**src/rtl/fp16_pkg.sv**
```systemverilog
// ---------------------------------------------------------------------------
// fp16_pkg
// Shared definitions for the half-precision arithmetic datapaths.
//   EXP_LEN / MANT_LEN / GUARD_LEN / TAG_LEN : default field widths
//   MANT_W                                   : extended mantissa width
//   fp_beat_t                                : one intermediate result beat
//   stage_state_e                            : elastic stage occupancy state
// ---------------------------------------------------------------------------
package fp16_pkg;

    localparam int EXP_LEN   = 5;
    localparam int MANT_LEN  = 10;
    localparam int GUARD_LEN = 7;
    localparam int TAG_LEN   = 4;
    localparam int MANT_W    = MANT_LEN + GUARD_LEN;

    typedef struct packed {
        logic               sign;
        logic [EXP_LEN-1:0] exp;
        logic [MANT_W-1:0]  mant;
        logic [TAG_LEN-1:0] tag;
    } fp_beat_t;

    // The encoding equals the number of entries held, so occupancy is a
    // direct read of the state register.
    typedef enum logic [1:0] {
        EMPTY = 2'd0,
        HALF  = 2'd1,
        FULL  = 2'd2
    } stage_state_e;

endpackage

```
**src/rtl/fp_pipe_stage_hs.sv**
```systemverilog
// ---------------------------------------------------------------------------
// fp_pipe_stage_hs
// Elastic valid/ready pipeline stage carrying one arithmetic intermediate
// (sign, exponent, extended mantissa, tag) per beat.
//   clk, rst_n          : clock, asynchronous active-low reset
//   flush               : synchronous discard of all held entries
//   in_valid / in_ready : upstream handshake
//   in_sign/exp/mant/tag: upstream beat
//   out_valid/out_ready : downstream handshake
//   out_sign/exp/mant/tag: main entry
//   occupancy           : entries held (0..2)
// SKID_EN=1 gives a two-entry skid buffer with in_ready driven purely from
// registered state; SKID_EN=0 gives a single register whose in_ready looks
// combinationally at out_ready.
// ---------------------------------------------------------------------------
module fp_pipe_stage_hs
    import fp16_pkg::*;
#(
    parameter int EXP_LEN   = fp16_pkg::EXP_LEN,
    parameter int MANT_LEN  = fp16_pkg::MANT_LEN,
    parameter int GUARD_LEN = fp16_pkg::GUARD_LEN,
    parameter int TAG_LEN   = fp16_pkg::TAG_LEN,
    parameter bit SKID_EN   = 1'b1
) (
    input  logic                          clk,
    input  logic                          rst_n,
    input  logic                          flush,
    input  logic                          in_valid,
    output logic                          in_ready,
    input  logic                          in_sign,
    input  logic [EXP_LEN-1:0]            in_exp,
    input  logic [MANT_LEN+GUARD_LEN-1:0] in_mant,
    input  logic [TAG_LEN-1:0]            in_tag,
    output logic                          out_valid,
    input  logic                          out_ready,
    output logic                          out_sign,
    output logic [EXP_LEN-1:0]            out_exp,
    output logic [MANT_LEN+GUARD_LEN-1:0] out_mant,
    output logic [TAG_LEN-1:0]            out_tag,
    output logic [1:0]                    occupancy
);

    // Same layout as fp_beat_t, but sized from this instance's parameters so
    // non-default widths are carried correctly.
    typedef struct packed {
        logic                          sign;
        logic [EXP_LEN-1:0]            exp;
        logic [MANT_LEN+GUARD_LEN-1:0] mant;
        logic [TAG_LEN-1:0]            tag;
    } beat_t;

    stage_state_e state_q, state_d;
    beat_t        main_q, main_d;
    beat_t        skid_q, skid_d;
    beat_t        in_beat;
    logic         in_fire;
    logic         out_fire;

    assign in_beat = '{sign: in_sign, exp: in_exp, mant: in_mant, tag: in_tag};

    // Handshake and next-state logic. Flush overrides every fire, so a beat
    // offered in the flush cycle is dropped even though in_ready may be high.
    always_comb begin
        state_d   = state_q;
        main_d    = main_q;
        skid_d    = skid_q;
        out_valid = (state_q != EMPTY);
        out_fire  = out_valid & out_ready;
        if (SKID_EN) begin
            in_ready = (state_q != FULL);
        end else begin
            in_ready = ~out_valid | out_ready;
        end
        in_fire = in_valid & in_ready;

        if (flush) begin
            state_d = EMPTY;
        end else if (SKID_EN) begin
            unique case (state_q)
                EMPTY: begin
                    if (in_fire) begin
                        main_d  = in_beat;
                        state_d = HALF;
                    end
                end
                HALF: begin
                    if (in_fire && out_fire) begin
                        main_d = in_beat;
                    end else if (in_fire) begin
                        // Downstream stalled: park the new beat behind main.
                        skid_d  = in_beat;
                        state_d = FULL;
                    end else if (out_fire) begin
                        state_d = EMPTY;
                    end
                end
                FULL: begin
                    if (out_fire) begin
                        main_d  = skid_q;
                        state_d = HALF;
                    end
                end
                default: state_d = EMPTY;
            endcase
        end else begin
            if (in_fire) begin
                main_d  = in_beat;
                state_d = HALF;
            end else if (out_fire) begin
                state_d = EMPTY;
            end
        end
    end

    // State and storage registers; reset clears both entries at full width.
    always_ff @(posedge clk or negedge rst_n) begin
        if (!rst_n) begin
            state_q <= EMPTY;
            main_q  <= '0;
            skid_q  <= '0;
        end else begin
            state_q <= state_d;
            main_q  <= main_d;
            skid_q  <= skid_d;
        end
    end

    assign out_sign  = main_q.sign;
    assign out_exp   = main_q.exp;
    assign out_mant  = main_q.mant;
    assign out_tag   = main_q.tag;
    assign occupancy = state_q;

endmodule

```
**config.mk**
```make
export PLATFORM = asap7
export DESIGN_NAME = fp_pipe_stage_hs
export DESIGN_NICKNAME = d
export VERILOG_FILES = /design/src/rtl/fp16_pkg.sv /design/src/rtl/fp_pipe_stage_hs.sv
export SDC_FILE = /design/constraint.sdc
export NUM_CORES = 1
export LEC_CHECK = 0
export BUFFER_PORTS_ARGS = -buffer_cell BUFx2_ASAP7_75t_R
export CAP_MARGIN = 20
export CORE_AREA = 1 1 9.7 18.4
export CORNER = TC
export DETAILED_ROUTE_END_ITERATION = 8
export DIE_AREA = 0 0 10.7 19.4
export GPL_TIMING_DRIVEN = 0
export HOLD_SLACK_MARGIN = 10.0
export PLACE_DENSITY = 0.49
export SYNTH_ARGS = -nofsm -noshare
export SYNTH_HDL_FRONTEND = slang
export SYNTH_SLANG_ARGS = --single-unit
```
**constraint.sdc**
```tcl
# times in ps, capacitances in fF
create_clock -name clk -period 320 [get_ports clk]
set_input_delay 32 -clock clk [delete_from_list [all_inputs] [get_ports clk]]
set_output_delay 32 -clock clk [all_outputs]
set_load 0.5 [all_outputs]
```
==> impl_metrics.csv <==
group,metric,value,unit
timing,fmaxAchievable,3.44,GHz
floorplanning,fp.dieW,10.7,µm
routing,routed-wl-m4,82,µm
routing,avgRoutedWirePerCell,1.55,µm
setup_path,critPathKind,"flip-flop to output port",
routing,routed_wl,972,µm
power,seq_power_share,49.1,%
routing,vias,3269,
logic_synthesis,synth_largest_area_cell,"DFFASRHQNx1",
routing,viasPerCell,5.21,
timing,finalHoldViolCount,0,
logic_synthesis,syn_inst,317,
power,power,579,µW
floorplanning,dieHeight,19.4,µm
worst_hold_path,min_from,"in_tag[0]",
logic_synthesis,async_flop_share,100,%
setup_path,r2r_start,"occupancy[1]",
clock_network,cts_resized,0,
setup_path,worstPathArrival,259,ps
timing,setup_viol,0,
floorplanning,core,149,µm²
setup_path,crit_required,288,ps
logic_synthesis,ys_top_cells_by_count,"58 x INVx1, 56 x DFFASRHQNx1, 55 x AO21x1, 29 x OA21x2",
logic_synthesis,yosysSeqAreaShare,48.9,%
place,port_buffers,62,
clock_network,cts.sinks,56,
routing,dr_wl_m3,501,µm
timing,fin_skew,3.94,ps
layout,layout.nets,530,
layout,antenna_cells,0,
setup_path,rr_endpoint,"out_exp[4]",
logic_synthesis,synth.most_common_cell,"INVx1",
status,outcome,"completed",
clock_network,cts-root-buf,"BUFx4",
logic_synthesis,ys.flop_type,"DFFASRHQNx1",
place,pre_cts_slack,49.5,ps
global_routing,grt_start_max_net_pins,57,
logic_synthesis,ys_top_cells_by_area,"DFFASRHQNx1 49%, AO21x1 11%, AOI21x1 7.3%, OA21x2 6.8%, INVx1 5.8%",
power,p_per_area,9800,nW/µm²
setup_path,cp-start-kind,"flip-flop",
timing,slew_headroom,23.3,%
routing,drc,0,
layout,stdcell_area,59.1,µm²
setup_path,critPathLaunch,"occupancy[0]",
place,place_area,54.0,µm²
clock_network,htreeDepth,2,
clock_network,clockBufferDepth,2,
worst_hold_path,min_path_type,"input port to flip-flop",
timing,fin_crit_sh,90.8,%
setup_path,endpoint_kind,"output port",
logic_synthesis,ys_seq_elements,56,
timing,tightest_slew,245,ps
logic_synthesis,netlist_area,43.4,µm²
floorplanning,io_pins,63,
routing,drt_iter0_drc,52,
power,p_int,400,µW
clock_network,clkTransAtPathRegs,33,ps
clock_network,cts_tree,"done",
layout,finalCoreUtilization,39.6,%
floorplanning,rows,64,
power,comb_power_share,31.5,%
power,p_sw,179,µW
global_routing,grt_pass1_vias,3208,
logic_synthesis,synth_top_area_share,48.9,%
worst_hold_path,hold_depth,5,
global_routing,grt_usage,5.96,%
layout,drive_gt1_share,36.7,%
logic_synthesis,synth.distinct_cells,19,
timing,rsz0062_at_grt,"no",
layout,fillCellCount,836,
place,hpwl,674,µm
timing,layout_setup_ws,29.3,ps
routing,wl_m2,360,µm
timing,slew_viol_final,0,
logic_synthesis,ys.warnings.count,1,
setup_path,rrSetupSlack,53,ps
power,p_clk_share,19.4,%
clock_network,numCtsBuffers,5,
logic_synthesis,synth_area_per_cell,0.137,µm²
timing,fin_crit,291,ps
routing,ant_nets,0,
layout,area_delta_synth_final,36.2,%
setup_path,endpoint,"in_ready",
job,max-cap-violations,0,
global_routing,gr-total-overflow,0,
power,switching_share,30.9,%
floorplanning,initial_core_util,29.1,%
power,p_leak,39.8,nW
place,gp_congestion,0.532,
timing,finalSetupTns,0,ps
setup_path,crit_path_max_fanout,10,
power,vdd_ir_drop_max,2.37,mV
clock_network,clk_latency,60,ps
floorplanning,fp.dieArea,208,µm²
routing,dr.pass1.iters,2,
setup_path,worst_r2r_path_depth,7,
global_routing,grt_pass1_wl,1560,µm
layout make-up:
cell class / instances / area [µm²] / area share, %
multi-input cells: 178 / 17.0 / 28.8
plain buffers: 24 / 2.57 / 4.34
repair buffers: 119 / 8.69 / 14.7
flip-flops and latches: 56 / 21.2 / 35.9
clock inverters: 2 / 0.160 / 0.271
clock buffers: 6 / 0.714 / 1.21
tie cells: 56 / 2.45 / 4.15
inverters: 58 / 2.54 / 4.29
well taps: 128 / 3.73 / 6.32
state kept, by name, summed over array words and instances (netlist names):
| name | count |
|---|---|
| out_sign | 1 |
| skid_q | 27 |
| out_mant | 17 |
| out_exp | 5 |
| out_tag | 4 |
| occupancy | 2 |
worst min-delay path by stage:
stage                               to
after global routing        out_tag[1]
after global placement      skid_q[18]
after detailed placement    skid_q[13]
final                       out_tag[0]
after floorplan           occupancy[0]
after CTS                 occupancy[1]
logic make-up after synthesis:
group,after synthesis,share of synthesized area [%]
buffers and inverters,82,11.8
AO/OA/AOI/OAI,113,25.8
AND/OR/NAND/NOR,65,13.4
flip-flops,56,48.9
other,1,0.101
power by group through the flow:
stage	Clock, mW	Sequential (mW)	Combinational (mW)
after floorplan	0	0.287	0.127
after global placement	0	0.290	0.171
after detailed placement	0	0.290	0.172
after CTS	0.117	0.284	0.184
after global routing	0.123	0.287	0.194
final	0.113	0.284	0.182
layout by cell type (no fill, tap or decap), drive strengths merged:
cell type and count:
NAND2 5, BUF 149, AND3 28, OA22 1, AND4 1, AO21 55, OAI21 1, NOR2 30
INV 60, DFFASRHQN 56, OR3 1, OA21 29, AOI21 27, TIEHI 56
routing by layer:
metal,track usage (%),vias to the layer above,share of wire (%)
M1,-,1318,-
M2,12.3,1772,37
M3,12.9,153,52
M4,2.07,26,8.4
M5,1.65,0,2.9
M6,0,0,0
M7,0,-,0
critical path: stages (launching register included):
cell	delay [ps]
DFFASRHQNx1	65
BUFx6f	26
NAND2x1	13
BUFx2	34
BUFx3	35
BUFx2	23
per-stage QoR:
| step | std cells | hold slack [ps] |
|---|---|---|
| floorplan | 372 | 10.8 |
| finish | 627 | 17.6 |
| detailed placement | 562 | 58.5 |
| global route | 627 | 14.3 |
| global placement | 562 | 58.1 |
| CTS | 627 | 15.2 |
repair_timing:
item | CTS | global route
hold endpoints to repair | 55 | 0
setup endpoints to repair | 1 | 0
setup buffers | 1 | 0
hold buffers | 56 | 0
(Power assumes the default switching activity.)
